`config.mk`:
```
export PLATFORM = ihp-sg13g2
export DESIGN_NAME = mmio_timer
export DESIGN_NICKNAME = d
export VERILOG_FILES = /design/src/rtl/mmio_timer_pkg.sv /design/src/rtl/mmio_timer_core.sv /design/src/rtl/mmio_timer.sv
export SDC_FILE = /design/constraint.sdc
export NUM_CORES = 1
export LEC_CHECK = 0
export BUFFER_PORTS_ARGS = -buffer_cell sg13g2_buf_2
export CAP_MARGIN = 5
export CORE_UTILIZATION = 36
export DETAILED_ROUTE_END_ITERATION = 8
export PLACE_DENSITY = 0.53
export SLEW_MARGIN = 10
export SYNTH_ARGS = -nofsm -noshare
export SYNTH_HDL_FRONTEND = slang
export SYNTH_SLANG_ARGS = --single-unit
export TNS_END_PERCENT = 20
```
`constraint.sdc`:
```
create_clock -name clk -period 2.1 [get_ports clk]
set_input_delay 0.315 -clock clk [delete_from_list [all_inputs] [get_ports clk]]
set_output_delay 0.315 -clock clk [all_outputs]
set_load 0.01 [all_outputs]
```
`src/rtl/mmio_timer_pkg.sv`:
```
// Shared constants for the MMIO timer: bus window, register offsets, TCON bits.
package mmio_timer_pkg;

  // addr[31:5] value selecting the 0x4000_0000..0x4000_001F window
  localparam logic [26:0] WinBase = 27'h2000000;

  // Word offsets decoded from addr[4:2]; 6 and 7 are reserved
  typedef enum logic [2:0] {
    OffTh      = 3'd0,
    OffTl      = 3'd1,
    OffTcon    = 3'd2,
    OffLed     = 3'd3,
    OffDigi    = 3'd4,
    OffSystick = 3'd5
  } reg_off_e;

  // TCON bit positions
  localparam int unsigned TconEn    = 0;
  localparam int unsigned TconIrqEn = 1;
  localparam int unsigned TconIrqSt = 2;

endpackage

```
`src/rtl/mmio_timer_core.sv`:
```
// Timer core: TH reload value, TL counter, TCON control/status and irq.
module timer_core
  import mmio_timer_pkg::*;
(
  input  logic        clk,
  input  logic        rst,
  input  logic        th_we,
  input  logic        tl_we,
  input  logic        tcon_we,
  input  logic [31:0] wdata,
  output logic [31:0] th,
  output logic [31:0] tl,
  output logic [2:0]  tcon,
  output logic        irq
);

  logic [31:0] th_q, th_d;
  logic [31:0] tl_q, tl_d;
  logic [2:0]  tcon_q, tcon_d;
  logic        reload;
  logic        set_status;

  // Next-state: software TL write beats the overflow reload; status set beats a clear
  always_comb begin
    reload     = tcon_q[TconEn] && (tl_q == 32'hFFFF_FFFF) && !tl_we;
    set_status = reload && tcon_q[TconIrqEn];

    th_d = th_we ? wdata : th_q;

    tl_d = tl_q;
    if (tl_we) begin
      tl_d = wdata;
    end else if (tcon_q[TconEn]) begin
      tl_d = reload ? th_q : tl_q + 32'd1;
    end

    tcon_d = tcon_q;
    if (tcon_we) begin
      tcon_d = wdata[2:0];
    end
    tcon_d[TconIrqSt] = tcon_d[TconIrqSt] | set_status;
  end

  // State registers with synchronous reset
  always_ff @(posedge clk) begin
    if (rst) begin
      th_q   <= '0;
      tl_q   <= '0;
      tcon_q <= '0;
    end else begin
      th_q   <= th_d;
      tl_q   <= tl_d;
      tcon_q <= tcon_d;
    end
  end

  assign th   = th_q;
  assign tl   = tl_q;
  assign tcon = tcon_q;
  assign irq  = tcon_q[TconIrqEn] & tcon_q[TconIrqSt];

endmodule

```
`src/rtl/mmio_timer.sv`:
```
// MMIO timer peripheral: bus decode, read mux, LED/DIGI registers and SYSTICK.
module mmio_timer
  import mmio_timer_pkg::*;
(
  input  logic        clk,
  input  logic        rst,
  input  logic [31:0] addr,
  input  logic [31:0] wdata,
  input  logic        mem_read,
  input  logic        mem_write,
  output logic [31:0] rdata,
  output logic        hit,
  output logic        irq,
  output logic [7:0]  led,
  output logic [11:0] digi,
  output logic [31:0] systick
);

  logic [2:0]  off;
  logic        we;
  logic [31:0] th, tl;
  logic [2:0]  tcon;
  logic [7:0]  led_q;
  logic [11:0] digi_q;
  logic [31:0] systick_q;
  logic [31:0] rd_val;
  logic        unused_addr;

  assign unused_addr = ^addr[1:0];
  assign hit = (addr[31:5] == WinBase);
  assign off = addr[4:2];
  assign we  = hit & mem_write;

  timer_core u_core (
    .clk     (clk),
    .rst     (rst),
    .th_we   (we && (off == OffTh)),
    .tl_we   (we && (off == OffTl)),
    .tcon_we (we && (off == OffTcon)),
    .wdata   (wdata),
    .th      (th),
    .tl      (tl),
    .tcon    (tcon),
    .irq     (irq)
  );

  // LED, DIGI and free-running SYSTICK; SYSTICK ignores bus writes
  always_ff @(posedge clk) begin
    if (rst) begin
      led_q     <= '0;
      digi_q    <= '0;
      systick_q <= '0;
    end else begin
      if (we && (off == OffLed))  led_q  <= wdata[7:0];
      if (we && (off == OffDigi)) digi_q <= wdata[11:0];
      systick_q <= systick_q + 32'd1;
    end
  end

  // Read mux shows pre-write register values, so read+write returns the old value
  always_comb begin
    rd_val = '0;
    case (off)
      OffTh:      rd_val = th;
      OffTl:      rd_val = tl;
      OffTcon:    rd_val = {29'b0, tcon};
      OffLed:     rd_val = {24'b0, led_q};
      OffDigi:    rd_val = {20'b0, digi_q};
      OffSystick: rd_val = systick_q;
      default:    rd_val = '0;
    endcase
    rdata = (hit && mem_read) ? rd_val : 32'h0;
  end

  assign led     = led_q;
  assign digi    = digi_q;
  assign systick = systick_q;

endmodule

```
# Word-level counts from Yosys, hierarchy flattened
# Cells that the tools add are included.
dict set report totals {
  inputBits 68
  reg_bits 119
  n_memories 0
  output_inout_bits 86
  word_cells 37
  mem_bits_ro 0
  latch_bits 0
  ramBits 0
}
dict set report op_classes {
  n_div 0
  n_mul 0
  shift 0
  n_mux 6
  bitwise_logic 3
  n_reduce_logical 12
  n_eq_ne 7
  n_addsub 2
  order_cmp 0
}
# op count
set ops {}
lappend ops {{32-bit one-hot mux with 6 select lines} 1}
lappend ops {{32-bit two-way mux} 4}
lappend ops {{32-bit by 1-bit adder with 32-bit output (second input constant)} 2}
lappend ops {{32-bit equality test (second input constant)} 1}
lappend ops {{27-bit by 26-bit equality test with 1-bit output (second input constant)} 1}
lappend ops {{1-bit logical AND} 9}
lappend ops {{3-bit by 2-bit equality test with 1-bit output (second input constant)} 2}
lappend ops {{3-bit equality test (second input constant)} 2}
lappend ops {{3-bit by 1-bit equality test with 1-bit output (second input constant)} 1}
lappend ops {{3-bit logical NOT} 1}
lappend ops {{3-bit two-way mux} 1}
lappend ops {{1-bit bitwise AND} 2}
lappend ops {{2-bit nonzero test} 1}
lappend ops {{1-bit logical NOT} 1}
lappend ops {{1-bit bitwise OR} 1}

# Depth between registers and ports, before layout
# Gate-level depths: netlist of the first run.
dict set report depth {
  word_depth 8
  mapped_depth 10
  ltp_nobuf 5
}

# By module
# Synthesis of the first run repeated with hierarchy kept, for this count alone.
dict set report hier_totals {
  cells_unflattened 891
  hier_area_um2 13964.1
}
# mod seq_area_each_um2 n_inst cells_each area_each_um2
set modules_own_cells {}
lappend modules_own_cells {timer_core 3282.2 1 478 7380.9}
lappend modules_own_cells {mmio_timer 2547.4 1 413 6583.2}

# Worst setup path after synthesis of the first run
# Ideal clock, no wire load.
dict set report synth_timing {
  kind {input-to-output}
  startpoint {input port addr[9]}
  endpoint {output port rdata[0]}
  setup_slack_ns 0.497
  t_arrival_ns 1.288
  path_stages 7
  n_path_buf 2
  required_time_ns 1.785
  cell_sequence {nor4_1 > nand3_1 > buf_1 > nor3_2 > buf_2 > nand2_2 > nor3_1}
}
dict set report synth_between {
  elab_chain_len 3
}
# element line
set synth_rtl {}
lappend synth_rtl {{start: declaration} mmio_timer.sv:7} ;# input logic [31:0] addr,
lappend synth_rtl {{27-bit by 26-bit equality test with 1-bit output} mmio_timer.sv:30} ;# assign hit = (addr[31:5] == WinBase);
lappend synth_rtl {{net hit} mmio_timer.sv:12} ;# output logic hit,
lappend synth_rtl {{1-bit logical AND} mmio_timer.sv:72} ;# rdata = (hit && mem_read) ? rd_val : 32'h0;
lappend synth_rtl {{32-bit two-way mux} mmio_timer.sv:72}
lappend synth_rtl {{end: declaration} mmio_timer.sv:11} ;# output logic [31:0] rdata,
# The timed path passes the listed nets, and every way through them passes these cells.

# Worst setup path after layout of the first run
dict set report layout_timing {
  startpoint {input port addr[9]}
  endpoint {output port rdata[11]}
}
dict set report layout_between {
  elab_chain_len 3
}
# element line
set layout_rtl {}
lappend layout_rtl {{27-bit by 26-bit equality test with 1-bit output} mmio_timer.sv:30}
lappend layout_rtl {{1-bit logical AND} mmio_timer.sv:72}
lappend layout_rtl {{32-bit two-way mux} mmio_timer.sv:72}
# No other way between the ends.

==> results of run 1 <==
-- critical path: cells and delay by family --
kind / cells / cell delay [ns]
AND/OR/NAND/NOR: 5 / 0.73
buffers and inverters: 5 / 0.54
-- path summary, 6_finish.rpt --
kind | startpoint | to | slack, ns | cells past startpoint
worst min register to register | led[3]$_SDFFE_PP0P_ | led[3]$_SDFFE_PP0P_ | 0.32 | 2
worst max-delay path | addr[9] | rdata[11] | 0.19 | 10
worst max register to register | u_core.tl[7]$_SDFFE_PP0P_ | u_core.tl[15]$_SDFFE_PP0P_ | 0.24 | 6
worst min-delay path | wdata[22] | u_core.tl[22]$_SDFFE_PP0P_ | 0.12 | 3
-- cell usage in the layout (no fill, tap or decap), types with 10 or more instances in the layout --
cell / n
nor2b_1: 87
o21ai_1: 44
nor4_1: 21
nand2b_1: 10
and4_1: 13
a221oi_1: 31
mux2_1: 76
inv_1: 38
a22oi_1: 36
tiehi: 119
nand4_1: 34
xor2_1: 22
nor2_1: 80
nor3_1: 34
nand2_1: 70
dfrbpq_1: 119
buf_16: 16
nand3_1: 53
buf_8: 35
a21oi_1: 21
buf_1: 110
xnor2_1: 14
buf_2: 161
-- logic make-up (layout without fill, tap and decap cells) --
group,after synthesis,after routing,share of synthesized area [%]
compound gates,136,136,9.93
xor+xnor,36,36,3.50
buf+inv,135,361,9.61
flops,119,119,39.1
mux,81,81,10.5
other cells,1,119,0.0486
simple gates,443,443,27.3
-- sequential cells by signal (all words and copies together), names as in the netlist --
register	flops
systick	32
digi	12
u_core.tcon	3
led	8
u_core.tl	32
u_core.th	32
-- power by group through the flow --
| stage | combinational [uW] | clock [uW] | sequential [uW] |
|---|---|---|---|
| floorplan | 126 | 0 | 3100 |
| global placement | 222 | 0 | 3100 |
| detailed placement | 222 | 0 | 3100 |
| CTS | 223 | 3240 | 3080 |
| global route | 251 | 3380 | 3080 |
| finish | 224 | 3210 | 3080 |
-- per-stage QoR --
step	cell area (um^2)	setup WS [ns]
after floorplan	15800	0.497
after global placement	16800	0.0721
after detailed placement	16800	0.0440
after CTS	18400	0.0319
after global routing	18400	0.0103
final	18400	0.191
-- repair_timing --
| action | CTS | global route |
|---|---|---|
| hold buffers | 0 | 0 |
| setup buffers | 0 | 1 |
| setup endpoints to repair | 0 | 20 |
| gates resized for setup | 0 | 2 |
-- area by class of cell --
class | instances | area, um^2 | area share [%]
Inverter | 29 | 158 | 0.858
Clock inverter | 9 | 49.0 | 0.266
Timing Repair Buffer | 274 | 2320 | 12.6
Sequential cell | 119 | 5830 | 31.7
Clock buffer | 49 | 1500 | 8.18
Multi-Input combinational cell | 696 | 7670 | 41.7
Tie cell | 119 | 864 | 4.69
-- per-layer routing --
metal   wire length, um  vias to the layer above  track usage [%]
Metal4              796                        0                0
Metal2            18500                     3427             20.1
Metal5                0                        -                0
Metal1                -                     4034                -
Metal3            17500                      127             14.8
==> impl_results.md, run 1 <==
* First-pass DRT Iterations at 5
* Max-fanout violation count at 1
* Worst path required time at 1.78 ns
* Htree depth at 5
* Tapcell Cnt at 0
* Syn Area/Cell at 15.7 um^2
* Sequential fraction of the synthesis area at between 30% and 40%
* Share of the synthesized area in the top cell type at 39.1%
* Vias in the first global route at 8000
* Share of cells above drive strength 1 at 17.3%
* Synth unique cells at 35
* Period utilization at 90.9%
* Max cap viols at 0
* Synth warn at 1
* Critical path cell sequence: buf_2, nor4_1, nand3_1, nor3_2, nand3b_1, buf_4, buf_1, buf_1, nor2b_1, buf_2
* Core Footprint at ~0.041 mm^2
* Clock skew at just under 0.006 ns
* Psw at about 1100 uW
* Post-route ant nets at 0
* Initial Utilization at 36.7%
* Final Util at approximately 45%
* Largest net degree at the start of global routing at 17
* Hold crit path type: input port to flip-flop
* TritonCTS Buffers at 49
* First-pass GRT wire length at ~57000 um
* Finish-stage setup viols at 0
* Slew headroom at approximately 84%
* DPL Wire Length at around 29000 um
* Synth top area cells: dfrbpq_1 39%, mux2_1 9.2%, nor2b_1 5.3%, nor2_1 3.9%, nand2_1 3.4%
* Register bit total from synthesis at ~120
* Worst-margin pin slew at about 0.4 ns
* Post-Layout Cell Count at around 1300
* RSZ-0062 raised after global routing: no
* Ant diodes at 0
* Outcome: complete, but fails checks
* Syn Std Cell Area at 0.0149 mm^2
* Clock network power share at 49.3%
* Num rows at 53
* Routed WL at ~37000 um
* DRT iter0 DRCs at approximately 350
* P_int at about 5400 uW
* Final Max Tran Viols at 0
* Sequential Power Share at a little under half
* Fin crit period at between 1.5 and 2 ns
* Count leader, synth: dfrbpq_1
* Violated checks: max-fanout violations
* Top post-synthesis cells by count: 119 x dfrbpq_1, 87 x nor2b_1, 80 x nor2_1
* PwrDens at around 350 mW/mm^2
* Critical Path AT at approximately 1.6 ns
* CTS sink count at ~120
* Worst-Skew Late Latency at about 0.37 ns
* Fmax achieved at 524 MHz
* Placed Instances at roughly 1200
* Avg WL per Cell at approximately 28 um
* Layout filler cell count at roughly 2600
* Final GP Congestion at approximately 0.55
* Clk slew on worst S/H paths at about 0.020 ns
* Leak at ~1.5 uW
* CP max stage delay at approximately 0.19 ns
* Port bufs at 151
* Layout Area Growth over Synthesis at 23.3%
* Io pins at roughly 150
* Die width at around 240 um
* # nets final at 1356
* Peak fanout along the critical path at 8
* Top FF cell, synth: dfrbpq_1
* Cell taking the most area after synthesis: dfrbpq_1
* Logic gate share of total power at under 10%
* Worst Setup End Kind: output port
* Crit Path Class: input port to output port
* Final hold slack at between 0.1 and 0.15 ns
* Setup TNS at 0 ns
* Startpoint types: input port
* Clock buffer depth at 3
* Switch share at between 10% and 20%
* VDD IR max at about 6.4 mV
* Drc violations at 0
* Vias at around 7600
* Crit-path slowest cell: nor4_1
* Tot Pwr at 6510 uW
* Post-Syn Instances at roughly 950
* CTS tree: built
* Total Die Area at 0.0569 mm^2
* Root buf cell: buf_8
* Chip height at roughly 240 um
* Final hold vios at 0
* GR Util All Layers at under 10%
* Overflow after GRT at 0
* Routed vias/inst at about 6
* Initial antenna violation count at 0
Note: power is estimated with default switching activity, not from simulation.
==> inputs of run 2 (changes only) <==
--- a/config.mk
+++ b/config.mk
@@ -7,9 +7,9 @@
 export LEC_CHECK = 0
 export BUFFER_PORTS_ARGS = -buffer_cell sg13g2_buf_2
 export CAP_MARGIN = 5
-export CORE_UTILIZATION = 36
+export CORE_UTILIZATION = 42
 export DETAILED_ROUTE_END_ITERATION = 8
-export PLACE_DENSITY = 0.53
+export PLACE_DENSITY = 0.61
 export SLEW_MARGIN = 10
 export SYNTH_ARGS = -nofsm -noshare
 export SYNTH_HDL_FRONTEND = slang
==> impl_results.md, run 2 (synthesis results as in run 1) <==
* Die width at 223 um (-6.3%)
* Metal2 WL at 17900 um (-2.8%)
* Num rows at 49 (-7.5%)
* Metal4 WL at 924 um (+16%)
* Total Die Area at 0.0499 mm^2 (-12%)
* Max-fanout violation count at 1 (unchanged)
* Fin crit period at 1.94 ns (+0.0316 ns)
* Sequential Area at 0.00583 mm^2 (unchanged)
* Worst-margin pin slew at 0.413 ns (+0.0148 ns)
* Placed Instances at 1225 (-0.89%)
* First-pass GRT wire length at 55200 um (-2.7%)
* CTS tree: built
* P_int at 5430 uW (about the same)
* Drc violations at 0 (unchanged)
* Htree depth at 5 (unchanged)
* # nets final at 1344 (-0.88%)
* Metal3 wire length at 16800 um (-4.0%)
* Fmax achieved at 515 MHz (-1.6%)
* Cell mode on critical path: buf_2
* Critical path cell sequence: buf_2, nor4_1, nand3_1, nor3_2, nand3b_1, buf_4, buf_1, nor2_1, buf_2
* Slew headroom at 83.5% (-0.59 points)
* Crit Path Class: input port to output port
* Psw at 1040 uW (-3.1%)
* Commonest non-fill, non-tap cell in the layout: buf_2
* Worst Setup End Kind: output port
* Critical Path AT at 1.63 ns (+0.04 ns)
* Outcome: complete, but fails checks
* Chip height at 223 um (-6.3%)
* Layout Area Growth over Synthesis at 22.5%
* Root buf cell: buf_8
* GR Util All Layers at 9.42% (+0.82 points)
* Clock network power share at 49.1% (-0.2 points)
* Worst path required time at 1.78 ns (about the same)
* Clock skew at 0.00579 ns (+0.0000205 ns)
* Initial antenna violation count at 0 (unchanged)
* Commonest non-fill, non-tap cells in the layout: 157 x buf_2, 119 x dfrbpq_1, 119 x tiehi, 102 x buf_1, 87 x nor2b_1
* Hold crit path type: input port to flip-flop
* Final GP Congestion at 0.538 (-2.5%)
* Share of cells above drive strength 1 at 17.1% (-0.23 points)
* Routed vias/inst at 5.94 (+1.4%)
* VDD IR max at 10.1 mV (+58%)
* Overflow after GRT at 0 (unchanged)
* Post-Layout Cell Count at 1283 (-0.93%)
* Worst-Skew Late Latency at 0.37 ns (about the same)
* Post-route ant nets at 0 (unchanged)
* Initial Utilization at 42.8% (+6.1 points)
* Period utilization at 92.4% (+1.5 points)
* Ant diodes at 0 (unchanged)
* Leak at 1.12 uW (-23%)
* DPL Wire Length at 28300 um (-3.6%)
* Flop2flop setup slack at 0.31 ns (+0.07 ns)
* Finish-stage setup viols at 0 (unchanged)
* Avg WL per Cell at 27.8 um (-2.1%)
* Largest net degree at the start of global routing at 17 (unchanged)
* CP max stage delay at 0.26 ns (+0.07 ns)
* Max cap viols at 0 (unchanged)
* Routed WL at 35700 um (-3.0%)
* Post-CTS Setup Bufs at 0 (unchanged)
* Final Max Tran Viols at 0 (unchanged)
* First-pass DRT Iterations at 6 (+1)
* Vias in the first global route at 7970 (-0.38%)
* Logic gate share of total power at 3.4% (about the same)
* Final hold vios at 0 (unchanged)
* Core Footprint at 0.0349 mm^2 (-14%)
* DRT iter0 DRCs at 389 (+13%)
* Io pins at 154 (unchanged)
* Clk slew on worst S/H paths at 0.02 ns (about the same)
* Setup TNS at 0 ns (unchanged)
* Port bufs at 151 (unchanged)
* Switch share at 16.1% (-0.42 points)
* PwrDens at 354 mW/mm^2 (about the same)
* CTS sink count at 119 (unchanged)
* RSZ-0062 raised after global routing: no
* Tapcell Cnt at 0 (unchanged)
* Sequential Power Share at 47.6% (+0.3 points)
* Final Util at 52.5% (+7.2 points)
* Layout filler cell count at 2041 (-20%)
* TritonCTS Buffers at 49 (unchanged)
* Clock buffer depth at 3 (unchanged)
* Peak fanout along the critical path at 8 (unchanged)
* Vias at 7621 (+0.43%)
* Crit-path slowest cell: nor4_1
* Area of the multi-input gates at 0.00766 mm^2 (-0.14%)
* Violated checks: max-fanout violations
* Startpoint types: input port
==> run 2: cell type report <==
type                       instances  area share [%]
inverter                          29           0.863
tie                              119            4.72
timing repair buffer             262            12.1
clock inverter                     9           0.268
clock buffer                      49            8.23
multi-input combinational        696            41.9
sequential                       119            31.9
==> run 2: worst paths after layout <==
check,depth (start not counted),endpoint,startpoint
worst min-delay path,3,u_core.tl[30]$_SDFFE_PP0P_,wdata[30]
worst max register to register,7,u_core.tl[12]$_SDFFE_PP0P_,u_core.tl[6]$_SDFFE_PP0P_
worst max-delay path,9,rdata[20],addr[23]
worst min register to register,2,led[5]$_SDFFE_PP0P_,led[5]$_SDFFE_PP0P_
==> run 2: worst max-delay path, delay by kind of cell <==
kind / cells / cell delay, ns
buffers and inverters: 4 / 0.47
and+or+nand+nor: 5 / 0.84
==> run 2: stage by stage <==
step / instance area [um^2] / total power [uW] / setup slack [ns] / hold slack (ns)
floorplan: 15800 / 3230 / 0.497 / 0.293
global placement: 16700 / 3320 / 0.190 / 0.308
detailed placement: 16700 / 3320 / 0.115 / 0.309
CTS: 18300 / 6500 / 0.118 / 0.107
global route: 18300 / 6660 / 0.00199 / 0.110
finish: 18300 / 6480 / 0.159 / 0.127
==> run 2: power groups by stage <==
stage	combinational (uW)	sequential, uW	clock (uW)
global placement	212	3110	0
detailed placement	213	3110	0
floorplan	126	3100	0
CTS	214	3080	3210
finish	218	3080	3180
global route	240	3080	3340
==> run 2: layer usage <==
layer | GRT usage (%) | part of all wire [%] | up-vias
Metal4 | 0.174 | 2.6 | 2
Metal5 | 0 | 0.0056 | -
Metal3 | 15.9 | 47 | 149
Metal1 | - | - | 4018
Metal2 | 22.2 | 50 | 3452
==> run 2: timing repair <==
| action | in CTS | in global routing |
|---|---|---|
| gates resized for setup | 0 | 1 |
| endpoints found under the setup margin | 0 | 11 |
| hold buffers | 0 | 0 |
